`src/rtl/hh_pkg.sv`:
```
// Shared fixed-point constants, FSM state type and saturating helper for the neuron tile.
// Latency: none (declarations only).
// Backpressure: not applicable.
package hh_pkg;

    localparam int WIDTH        = 16;
    localparam int DECIMAL_BITS = 7;
    localparam int ONE          = 1 << DECIMAL_BITS;

    typedef enum logic {
        IDLE  = 1'b0,
        COUNT = 1'b1
    } hh_state_t;

    // Unsigned add that clamps at 2^w-1 instead of wrapping (w <= 32).
    function automatic logic [31:0] sat_add_u(input logic [31:0] a,
                                               input logic [31:0] b,
                                               input int unsigned w);
        logic [32:0] sum;
        logic [32:0] lim;
        sum = {1'b0, a} + {1'b0, b};
        lim = (33'd1 << w) - 33'd1;
        return (sum > lim) ? lim[31:0] : sum[31:0];
    endfunction

endpackage

```
`src/rtl/spike_trace.sv`:
```
// Leaky spike trace: decays by trace>>TAU_SHIFT each cycle, adds ONE per gated event, saturates.
// Latency: 1 cycle from ev_gated to trace.
// Backpressure: none; updates every cycle.
module spike_trace #(
    parameter int WIDTH        = hh_pkg::WIDTH,
    parameter int DECIMAL_BITS = hh_pkg::DECIMAL_BITS,
    parameter int TAU_SHIFT    = 4
) (
    input  logic             clk,
    input  logic             reset,
    input  logic             ev_gated,
    output logic [WIDTH-1:0] trace
);
    import hh_pkg::*;

    localparam logic [31:0] INC = 32'd1 << DECIMAL_BITS;

    logic [WIDTH-1:0] decayed;
    logic [WIDTH-1:0] trace_next;

    // Decay never underflows (subtracting a fraction of itself); only the add can overflow.
    always_comb begin
        decayed    = trace - (trace >> TAU_SHIFT);
        trace_next = WIDTH'(sat_add_u(32'(decayed), ev_gated ? INC : 32'd0, WIDTH));
    end

    // Trace register.
    always_ff @(posedge clk) begin
        if (reset) trace <= '0;
        else       trace <= trace_next;
    end

endmodule

```
`src/rtl/spike_rate_decoder.sv`:
```
// Spike-train decoder: per-window rising-edge count (valid/ready), leaky trace, optional ISI (SPIKE_DECODE_ISI_EN).
// Latency: rate_valid rises 1 cycle after the window-close cycle; trace/isi update 1 cycle after the edge.
// Backpressure: a window result arriving while an unaccepted result is held is dropped and sets sticky overrun.
module spike_rate_decoder #(
    parameter int WIDTH         = hh_pkg::WIDTH,
    parameter int DECIMAL_BITS  = hh_pkg::DECIMAL_BITS,
    parameter int WINDOW_CYCLES = 1024,
    parameter int COUNT_W       = 8,
    parameter int TAU_SHIFT     = 4
) (
    input  logic               clk,
    input  logic               reset,
    input  logic               en,
    input  logic               spike,
    output logic [COUNT_W-1:0] rate_out,
    output logic               rate_valid,
    input  logic               rate_ready,
    output logic               overrun,
    output logic [WIDTH-1:0]   trace_out
`ifdef SPIKE_DECODE_ISI_EN
    ,
    output logic [WIDTH-1:0]   isi_out,
    output logic               isi_valid
`endif
);
    import hh_pkg::*;

    localparam int                WCNT_W = $clog2(WINDOW_CYCLES);
    localparam logic [WCNT_W-1:0] WLAST  = WCNT_W'(WINDOW_CYCLES - 1);

    hh_state_t          state_q;
    hh_state_t          state_d;
    logic               spike_d;
    logic               ev;
    logic               count_en;
    logic               win_close;
    logic [WCNT_W-1:0]  wcnt;
    logic [COUNT_W-1:0] scnt;
    logic [COUNT_W-1:0] scnt_inc;

    assign ev        = spike & ~spike_d;
    // A window only closes (and publishes) while still enabled; dropping en discards it.
    assign count_en  = (state_q == COUNT) && en;
    assign win_close = count_en && (wcnt == WLAST);
    assign scnt_inc  = COUNT_W'(sat_add_u(32'(scnt), {31'd0, ev}, COUNT_W));

    // Spike delay for edge detection; runs in every state.
    always_ff @(posedge clk) begin
        if (reset) spike_d <= 1'b0;
        else       spike_d <= spike;
    end

    // FSM state register.
    always_ff @(posedge clk) begin
        if (reset) state_q <= IDLE;
        else       state_q <= state_d;
    end

    // FSM next state: en alone moves between IDLE and COUNT.
    always_comb begin
        state_d = state_q;
        case (state_q)
            IDLE:    if (en)  state_d = COUNT;
            COUNT:   if (!en) state_d = IDLE;
            default: state_d = IDLE;
        endcase
    end

    // Window and spike counters; an edge on the closing cycle is folded into the result.
    always_ff @(posedge clk) begin
        if (reset || !count_en || win_close) begin
            wcnt <= '0;
            scnt <= '0;
        end else begin
            wcnt <= wcnt + 1'b1;
            scnt <= scnt_inc;
        end
    end

    // Result publication and consumer handshake.
    always_ff @(posedge clk) begin
        if (reset) begin
            rate_out   <= '0;
            rate_valid <= 1'b0;
            overrun    <= 1'b0;
        end else if (win_close) begin
            if (!rate_valid || rate_ready) begin
                rate_out   <= scnt_inc;
                rate_valid <= 1'b1;
            end else begin
                overrun    <= 1'b1;
            end
        end else if (rate_valid && rate_ready) begin
            rate_valid <= 1'b0;
        end
    end

    spike_trace #(
        .WIDTH        (WIDTH),
        .DECIMAL_BITS (DECIMAL_BITS),
        .TAU_SHIFT    (TAU_SHIFT)
    ) u_trace (
        .clk      (clk),
        .reset    (reset),
        .ev_gated (ev && (state_q == COUNT)),
        .trace    (trace_out)
    );

`ifdef SPIKE_DECODE_ISI_EN
    logic [WIDTH-1:0] isi_cnt;
    logic             isi_armed;

    // Inter-spike interval: first edge in COUNT arms, each later edge reports and restarts at 1.
    always_ff @(posedge clk) begin
        if (reset) begin
            isi_cnt   <= '0;
            isi_armed <= 1'b0;
            isi_out   <= '0;
            isi_valid <= 1'b0;
        end else begin
            isi_valid <= 1'b0;
            if (state_q == IDLE) begin
                isi_cnt   <= '0;
                isi_armed <= 1'b0;
            end else if (ev) begin
                if (isi_armed) begin
                    isi_out   <= isi_cnt;
                    isi_valid <= 1'b1;
                end
                isi_cnt   <= WIDTH'(1);
                isi_armed <= 1'b1;
            end else if (isi_armed) begin
                isi_cnt   <= WIDTH'(sat_add_u(32'(isi_cnt), 32'd1, WIDTH));
            end
        end
    end
`endif

endmodule

```
`config.mk`:
```
export PLATFORM = ihp-sg13g2
export DESIGN_NAME = spike_rate_decoder
export DESIGN_NICKNAME = d
export VERILOG_FILES = /design/src/rtl/hh_pkg.sv /design/src/rtl/spike_trace.sv /design/src/rtl/spike_rate_decoder.sv
export SDC_FILE = /design/constraint.sdc
export NUM_CORES = 1
export LEC_CHECK = 0
export BUFFER_PORTS_ARGS = -buffer_cell sg13g2_buf_2
export CAP_MARGIN = 15
export CORE_ASPECT_RATIO = 0.9
export CORE_MARGIN = 17
export CORE_UTILIZATION = 60
export CTS_CLUSTER_DIAMETER = 200
export DETAILED_ROUTE_END_ITERATION = 8
export MAX_ROUTING_LAYER = Metal4
export PLACE_DENSITY = 0.79
export RECOVER_POWER = 25
export SYNTH_ARGS = -nofsm -noshare
export SYNTH_HDL_FRONTEND = slang
export SYNTH_HIERARCHICAL = 1
export SYNTH_SLANG_ARGS = --single-unit
```
`constraint.sdc`:
```
create_clock -name clk -period 2.1 [get_ports clk]
set_clock_uncertainty 0.2 [all_clocks]
set_input_delay 0 -clock clk [delete_from_list [all_inputs] [get_ports clk]]
set_output_delay 0 -clock clk [all_outputs]
set_load 0.05 [all_outputs]
```
==> impl_metrics.yaml, run 1 <==
synth:
  synth_common_cells: "47 x nor2_1, 46 x dfrbpq_1, 30 x o21ai_1"
  synth_top_cell_area_share_pct: 41.0
  avgSynthCellArea_um2: 15.3
  syn_area_um2: 5500
  yosysSeqAreaShare_pct: 41.0
  netlist_top_cells_area: "dfrbpq_1 41%, xnor2_1 6.3%, nor2_1 6.2%, o21ai_1 5.0%, a21oi_1 4.0%"
  synth.most_common_cell: "nor2_1"
  yosysTopAreaCell: "dfrbpq_1"
  syn_inst: 359
  ys_seq_elements: 46
  yosys_warnings: 4
  yosysUniqueCellTypes: 40
  ys.flop_type: "dfrbpq_1"
sta:
  fmax_mhz: 501
  post-route-period-util_pct: 95.0
  setup_viol: 0
  drv_fanout: 0
  finalCriticalPeriod_ps: 1990
  fin_setup_tns_ps: 0
  slew_viol_final: 0
  hold_violations: 0
  relSlewSlack_pct: 88.5
  worst_pin_slew_ps: 287
finish:
  area_growth_pct: 16.6
  fin_nets: 479
  diodes: 0
  final_layout_size_suffix_gt1_share_pct: 11.9
  design_area_um2: 6410
  utilization_pct: 73.5
grt:
  grt_max_degree: 9
  track_usage_pct: 11.4
  antenna_found_initial: 0
  grt_pass1_wl_um: 16100
  overflow: 0
  grt_pass1_vias: 2778
hold_path:
  hp-class: "reg -> reg"
  min_from: "rate_out[5]$_SDFFE_PP0P_"
worst_setup_path:
  r2r_end: "u_trace/trace[14]$_SDFF_PP0_"
  crit_type: "reg -> reg"
  critPathMaxFanout: 5
  worstSetupStartpointType: "flip-flop"
  critPathCapture: "u_trace/trace[14]$_SDFF_PP0_"
  critical_path_required_ps: 2000
  r2r_cells: 10
  reg2reg_slack_ps: 110
  cp.arrival_ps: 1900
  cp-end-kind: "flip-flop"
  r2r-start: "u_trace/trace[6]$_SDFF_PP0_"
  startpoint: "u_trace/trace[6]$_SDFF_PP0_"
route:
  detail_route.iter0.violations: 179
  drt-pass1-iter-count: 4
  via_count: 2792
  drc: 0
  ant_nets: 0
  routed_via_density: 5.83
  drt-total-wl_um: 9580
  wl_per_cell_um: 20.0
floorplanning:
  rows: 23
  initial_core_util_pct: 63.0
  die_w_um: 135
  die_h_um: 125
  num_io_pins: 31
  taps: 0
  fp.dieArea_um2: 16800
  core_area_um2: 8720
clock_network:
  clk_latency_ps: 230
  cts_made_buffers: 9
  clkSlewWorstSetupHoldPaths_ps: 50
  cts_tree: "built"
  clock_path_buffers: 2
  htreeDepth: 3
  clock_sinks: 46
  clockRootBuffer: "buf_4"
placed_design:
  place_hpwl_um: 7480
  placed_area_um2: 6110
  gp_congestion: 0.598
  port-buffer-count: 30
power:
  power_uw: 3640
  leakage_uw: 0.173
  power_density_nw_per_um2: 568
  peakVddDrop_mv: 10.1
status:
  status: "completed"
job:
  max-cap-violations: 0
[worst max-delay path, stage by stage (launching register included)]
cell,delay (ps)
dfrbpq_1,230
buf_1,130
a221oi_1,120
a21o_1,170
o21ai_1,200
buf_1,140
a21oi_2,80
nor4_2,170
and4_2,250
a21oi_1,90
nor3_2,100
[timing repair]
action                                  4_1_cts  5_1_grt
gates resized for setup                       0        8
endpoints found under the setup margin        0        2
hold buffers                                  6        0
setup buffers                                 0        5
hold endpoints to repair                     14        0
[placed cells by master (no fill, tap or decap), drive strengths merged, types with 7 or more instances in the layout]
cell type  netlist  layout
buf              9      77
nand2b          15      15
nand4            7       7
a21oi           28      28
dfrbpq          46      46
xnor2           24      24
nor3            15      15
nand3           10      10
a21o             7       7
a221oi          10      10
nor2            48      48
nand2           30      30
nor2b           17      17
inv             16      18
o21ai           30      30
tiehi            2      46
[where the power goes]
part / internal [uW] / switching, uW
combinational: 710 / 1080
sequential: 1360 / 111
clock: 187 / 197
[state kept, by name (all words and copies together), names as in the netlist]
name / flops
spike_d: 1
overrun: 1
rate_valid: 1
state_q: 1
wcnt: 10
u_trace/trace: 16
scnt: 8
rate_out: 8
[area by class of cell]
| cell class | count | area (um2) |
|---|---|---|
| repair buffers | 69 | 581 |
| tie cells | 46 | 334 |
| flip-flops and latches | 46 | 2270 |
| multi-input cells | 286 | 2960 |
| clock inverters | 2 | 10.9 |
| inverters | 16 | 88.9 |
| clock buffers | 14 | 167 |
| fillers | 427 | 2310 |
[worst min-delay path by stage]
stage	to	slack, ps	depth (start not counted)
after floorplan	rate_out[3]$_SDFFE_PP0P_	-150	1
after global placement	state_q$_SDFF_PP0_	-50	2
after detailed placement	state_q$_SDFF_PP0_	-50	2
after CTS	rate_out[5]$_SDFFE_PP0P_	110	2
after global routing	spike_d$_SDFF_PP0_	100	3
final	rate_out[5]$_SDFFE_PP0P_	100	2
[cell families (layout without fill, tap and decap cells)]
group / count (synthesis) / in the layout / synth area share [%]
and+or+nand+nor: 172 / 172 / 29.1
buffers and inverters: 25 / 101 / 4.95
DFF: 46 / 46 / 41.0
xor gates and xnor gates: 30 / 30 / 7.92
other: 2 / 46 / 0.264
AOI/OAI and AO/OA: 79 / 79 / 15.0
muxes: 5 / 5 / 1.78
[per-layer routing]
metal | up-vias | routed length, um | GRT usage [%]
Metal3 | 90 | 4080 | 12.4
Metal4 | 0 | 483 | 0.0546
Metal1 | 1473 | - | -
Metal5 | - | 0 | -
Metal2 | 1229 | 5020 | 21.5
[stage by stage]
step / hold slack (ps) / setup slack (ps) / cells
after floorplan: -147 / 53.9 / 403
after global placement: -51.0 / 178 / 452
after detailed placement: -51.3 / 138 / 452
after CTS: 106 / 118 / 474
after global routing: 103 / -8.61 / 479
final: 103 / 106 / 479
Power figures use the tool's default switching activity.
==> run 2, diff against run 1 <==
CORE_UTILIZATION = 50   (was 60)
PLACE_DENSITY = 0.67   (was 0.79)
==> impl_metrics.yaml, run 2 (same netlist as run 1, synthesis figures left out) <==
finish:
  layout_common_cells: "49 x buf_1, 47 x nor2_1, 46 x tiehi, 43 x dfrbpq_1, 30 x o21ai_1"
  fillers: 596
  diodes: 0
  regMostFlops: "u_trace/trace"
  area_growth_pct: 15.2
  largest_register_ffs: 16
  final_common_cell: "buf_1"
  final_layout_size_suffix_gt1_share_pct: 11.0
  utilization_pct: 61.0
  largestRegisters: "u_trace/trace x16, wcnt x10"
  fin_nets: 472
route:
  dr_wl_metal4_um: 393
  via_count: 2732
  ant_nets: 0
  drt-pass1-iter-count: 5
  detail_route.iter0.violations: 151
  drt-total-wl_um: 9810
  routed_via_density: 5.79
  routed-wl-metal3_um: 4020
  drc: 0
  wl_metal2_um: 5400
  wl_per_cell_um: 20.8
floorplanning:
  initial_core_util_pct: 52.9
  die_h_um: 133
  rows: 25
  core_area_um2: 10400
  fp.dieArea_um2: 19300
  num_io_pins: 31
  taps: 0
  die_w_um: 145
placed_design:
  port-buffer-count: 30
  place_hpwl_um: 7730
  gp_congestion: 0.575
sta:
  slew_viol_final: 0
  post-route-period-util_pct: 93.8
  fmax_mhz: 508
  setup_viol: 0
  rsz0062_at_grt: "no"
  drv_fanout: 0
  worst_pin_slew_ps: 273
  relSlewSlack_pct: 89.1
  finalCriticalPeriod_ps: 1970
  fin_setup_tns_ps: 0
  hold_violations: 0
worst_setup_path:
  critical_path_required_ps: 2010
  crit_type: "reg -> reg"
  critPathMaxFanout: 6
  r2r-start: "u_trace/trace[5]$_SDFF_PP0_"
  startpoint: "u_trace/trace[5]$_SDFF_PP0_"
  worstSetupStartpointType: "flip-flop"
  cp.arrival_ps: 1880
  cp-end-kind: "flip-flop"
grt:
  antenna_found_initial: 0
  track_usage_pct: 9.90
  grt_pass1_vias: 2620
  grt_pass1_wl_um: 15600
  overflow: 0
  grt_max_degree: 9
clock_network:
  clock_path_buffers: 2
  htreeDepth: 3
  clkSlewWorstSetupHoldPaths_ps: 50
  clock_sinks: 46
  cts_made_buffers: 9
  cts_tree: "built"
  clockRootBuffer: "buf_4"
  clk_latency_ps: 240
hold_path:
  min_from: "overrun$_SDFFE_PP0P_"
  hp-class: "reg -> reg"
power:
  power_density_nw_per_um2: 571
  peakVddDrop_mv: 10.7
  leakage_uw: 0.273
job:
  max-cap-violations: 0
status:
  status: "completed"
-- run 2: cell count changes in the layout (fill, tap and decap cells not counted), moves of 2 or more --
cell           change
dfrbpq_2           -5
buf_1              -5
dlygate4sd3_1      -2
dfrbpq_1           +5
-- run 2: path summary, 6_finish.rpt --
check,to,slack (ps),cells after the start
max,u_trace/trace[14]$_SDFF_PP0_,130,10
min,overrun$_SDFFE_PP0P_,100,2
max reg2reg,u_trace/trace[14]$_SDFF_PP0_,130,10
min reg2reg,overrun$_SDFFE_PP0P_,100,2
-- run 2: final cells by class --
type	instances	area, um2	share of cell area, %
flip-flops and latches	46	2260	35.7
repair buffers	62	512	8.08
tie cells	46	334	5.27
clock buffers	14	167	2.63
clock inverters	2	10.9	0.172
multi-input cells	286	2960	46.8
inverters	16	88.9	1.40
-- run 2: what timing repair did --
action / CTS / global route
hold buffers: 4 / 0
hold endpoints to repair: 19 / 0
gates resized for setup: 0 / 3
setup buffers: 0 / 1
setup endpoints to repair: 0 / 3
-- run 2: metal layers --
metal,share of wire (%),GRT usage [%],vias to the layer above
Metal1,-,-,1462
Metal2,55,19.1,1189
Metal3,41,10.4,81
Metal4,4.0,0,0
Metal5,0,-,-
-- run 2: per-stage QoR --
| stage | power [uW] | hold WS (ps) | setup slack (ps) | instance area, um2 | std cells |
|---|---|---|---|---|---|
| 6_report | 3620 | 95.8 | 131 | 6340 | 472 |
| 5_1_grt | 3840 | 86.2 | 11.9 | 6340 | 472 |
| 4_1_cts | 3610 | 50.3 | 108 | 6350 | 471 |
| 3_5_place_dp | 3200 | -42.6 | 130 | 6100 | 451 |
| 3_3_place_gp | 3180 | -47.2 | 175 | 6100 | 451 |
| 2_1_floorplan | 2810 | -147 | 53.9 | 5820 | 403 |
-- run 2: where the power goes --
group | switching, uW | total (uW) | internal, uW
logic | 1070 | 1770 | 692
registers | 106 | 1460 | 1350
clock network | 210 | 397 | 187
total | 1390 | 3620 | 2230
-- run 2: critical path: stages, from the launching register on --
cell and delay, ps:
dfrbpq_1 240, nand2b_2 140, o21ai_1 210, nor3_2 90, a22oi_1 140, buf_1 130, a21oi_2 80, nor4_2 160
and4_2 250, a21oi_1 90, nor3_2 100
==> run 3, diff against run 2 <==
SETUP_SLACK_MARGIN = 0.4   (was unset)
==> impl_metrics.yaml, run 3 (same netlist as run 1, synthesis figures left out) <==
worst_setup_path:
  critPathMaxFanout: 8
  cpPeakStageDelay_ps: 260
  cp.arrival_ps: 1900
  crit_chain: "xnor2_1 -> nand4_1 -> nor3_2 -> a22oi_1 -> and3_1 -> nor4_2 -> and4_2 -> nand3_1 -> a21oi_1"
  worstSetupStartpointType: "flip-flop"
  critical_path_required_ps: 2000
  cp-end-kind: "flip-flop"
  crit_type: "reg -> reg"
  cpMaxStageDelayCell: "and4_2"
clock_network:
  clock_sinks: 46
  clkSlewWorstSetupHoldPaths_ps: 50
  clockRootBuffer: "buf_4"
  cts_tree: "built"
  htreeDepth: 3
  cts_made_buffers: 9
  clock_path_buffers: 2
  clk_latency_ps: 230
floorplanning:
  fp.dieArea_um2: 19300
  initial_core_util_pct: 52.9
  die_w_um: 145
  taps: 0
  rows: 25
  num_io_pins: 31
  die_h_um: 133
  core_area_um2: 10400
sta:
  drv_fanout: 0
  relSlewSlack_pct: 87.9
  layout_setup_ws_ps: 101
  hold_violations: 0
  rsz0062_at_grt: "yes"
  setup_viol: 0
  post-route-period-util_pct: 95.2
  finalCriticalPeriod_ps: 2000
  fin_setup_tns_ps: 0
  worst_pin_slew_ps: 303
  slew_viol_final: 0
  fmax_mhz: 500
grt:
  grt_pass1_wl_um: 16600
  overflow: 0
  antenna_found_initial: 0
  grt_max_degree: 9
  grt_pass1_vias: 2758
  track_usage_pct: 10.3
placed_design:
  preCtsSetupSlack_ps: 152
  place_hpwl_um: 7710
  gp_congestion: 0.575
  port-buffer-count: 30
route:
  drt-total-wl_um: 10800
  ant_nets: 0
  drc: 0
  via_count: 2986
  routed_via_density: 5.81
  wl_per_cell_um: 21.0
  detail_route.iter0.violations: 205
  drt-pass1-iter-count: 5
finish:
  final_layout_size_suffix_gt1_share_pct: 17.3
  diodes: 0
  regMostFlops: "u_trace/trace"
  largest_register_ffs: 16
  area_growth_pct: 23.9
  fillers: 587
  final_common_cell: "buf_1"
  layout_common_cells: "77 x buf_1, 46 x nor2_1, 46 x tiehi, 32 x dfrbpq_1, 30 x o21ai_1"
  fin_nets: 514
  largestRegisters: "u_trace/trace x16, wcnt x10"
power:
  peakVddDrop_mv: 7.79
  p_comb_share_pct: 53.4
  sequentialPowerShare_pct: 36.9
  switching_share_pct: 38.2
  pwr-share-clk_pct: 9.7
  internal-power_uw: 2470
  p_switching_uw: 1520
  leakage_uw: 0.245
  power_density_nw_per_um2: 587
status:
  status: "completed"
hold_path:
  hp-class: "reg -> reg"
job:
  max-cap-violations: 0
==> run 3: cell count changes in the layout (fill, tap and decap cells not counted), moves of 8 or more <==
cell | previous run | this run
buf_1 | 49 | 77
dfrbpq_1 | 43 | 32
dfrbpq_2 | 3 | 14
buf_2 | 14 | 22
==> run 3: timing repair <==
action,CTS,global route
pin swaps,17,26
endpoints found under the hold margin,34,0
resized for setup,5,18
hold buffers,6,0
setup buffers,21,22
setup endpoints to repair,8,18
==> run 3: final timing paths <==
kind                                                  start                      endpoint  slack (ps)  cells past startpoint
worst max-delay path            u_trace/trace[9]$_SDFF_PP0_  u_trace/trace[15]$_SDFF_PP0_         100                      9
worst min-delay path               rate_out[5]$_SDFFE_PP0P_      rate_out[5]$_SDFFE_PP0P_         100                      2
worst max register to register  u_trace/trace[9]$_SDFF_PP0_  u_trace/trace[15]$_SDFF_PP0_         100                      9
worst min register to register     rate_out[5]$_SDFFE_PP0P_      rate_out[5]$_SDFFE_PP0P_         100                      2
==> run 3: power by group through the flow <==
stage	logic, uW	clock network [uW]	registers (uW)
after floorplan	1220	0	1620
after global placement	1710	0	1500
after detailed placement	1730	0	1490
after CTS	1900	402	1480
after global routing	2310	433	1480
final	2130	387	1470
==> run 3: metal layers <==
layer,wire length [um],up-vias,global-route usage (%)
Metal1,-,1549,-
Metal4,617,0,0.0979
Metal5,0,-,-
Metal2,5880,1316,20.2
Metal3,4320,121,10.6
==> run 3: worst max-delay path: cells and delay by family (launching register included) <==
kind / cells / cell delay (ps)
AND/OR/NAND/NOR: 6 / 1020
flip-flops: 1 / 250
AO/OA/AOI/OAI: 2 / 270
XOR/XNOR: 1 / 130
==> run 3: metrics by stage <==
stage | util [%] | hold slack [ps] | cells | power (uW) | cell area [um2]
after detailed placement | 59.0 | -23.4 | 449 | 3220 | 6130
after global routing | 65.6 | 116 | 514 | 4230 | 6810
after floorplan | - | -147 | 403 | 2840 | 5860
after global placement | 59.0 | -32.5 | 449 | 3200 | 6130
final | 65.6 | 100 | 514 | 3990 | 6810
after CTS | 63.4 | 104 | 492 | 3780 | 6590
==> run 3: area by class of cell <==
| type | instances | area, um2 | share of cell area, % |
|---|---|---|---|
| Multi-Input combinational cell | 286 | 3020 | 44.3 |
| Sequential cell | 46 | 2280 | 33.5 |
| Timing Repair Buffer | 104 | 905 | 13.3 |
| Tie cell | 46 | 334 | 4.90 |
| Clock buffer | 14 | 167 | 2.45 |
| Inverter | 16 | 94.3 | 1.39 |
| Clock inverter | 2 | 10.9 | 0.160 |
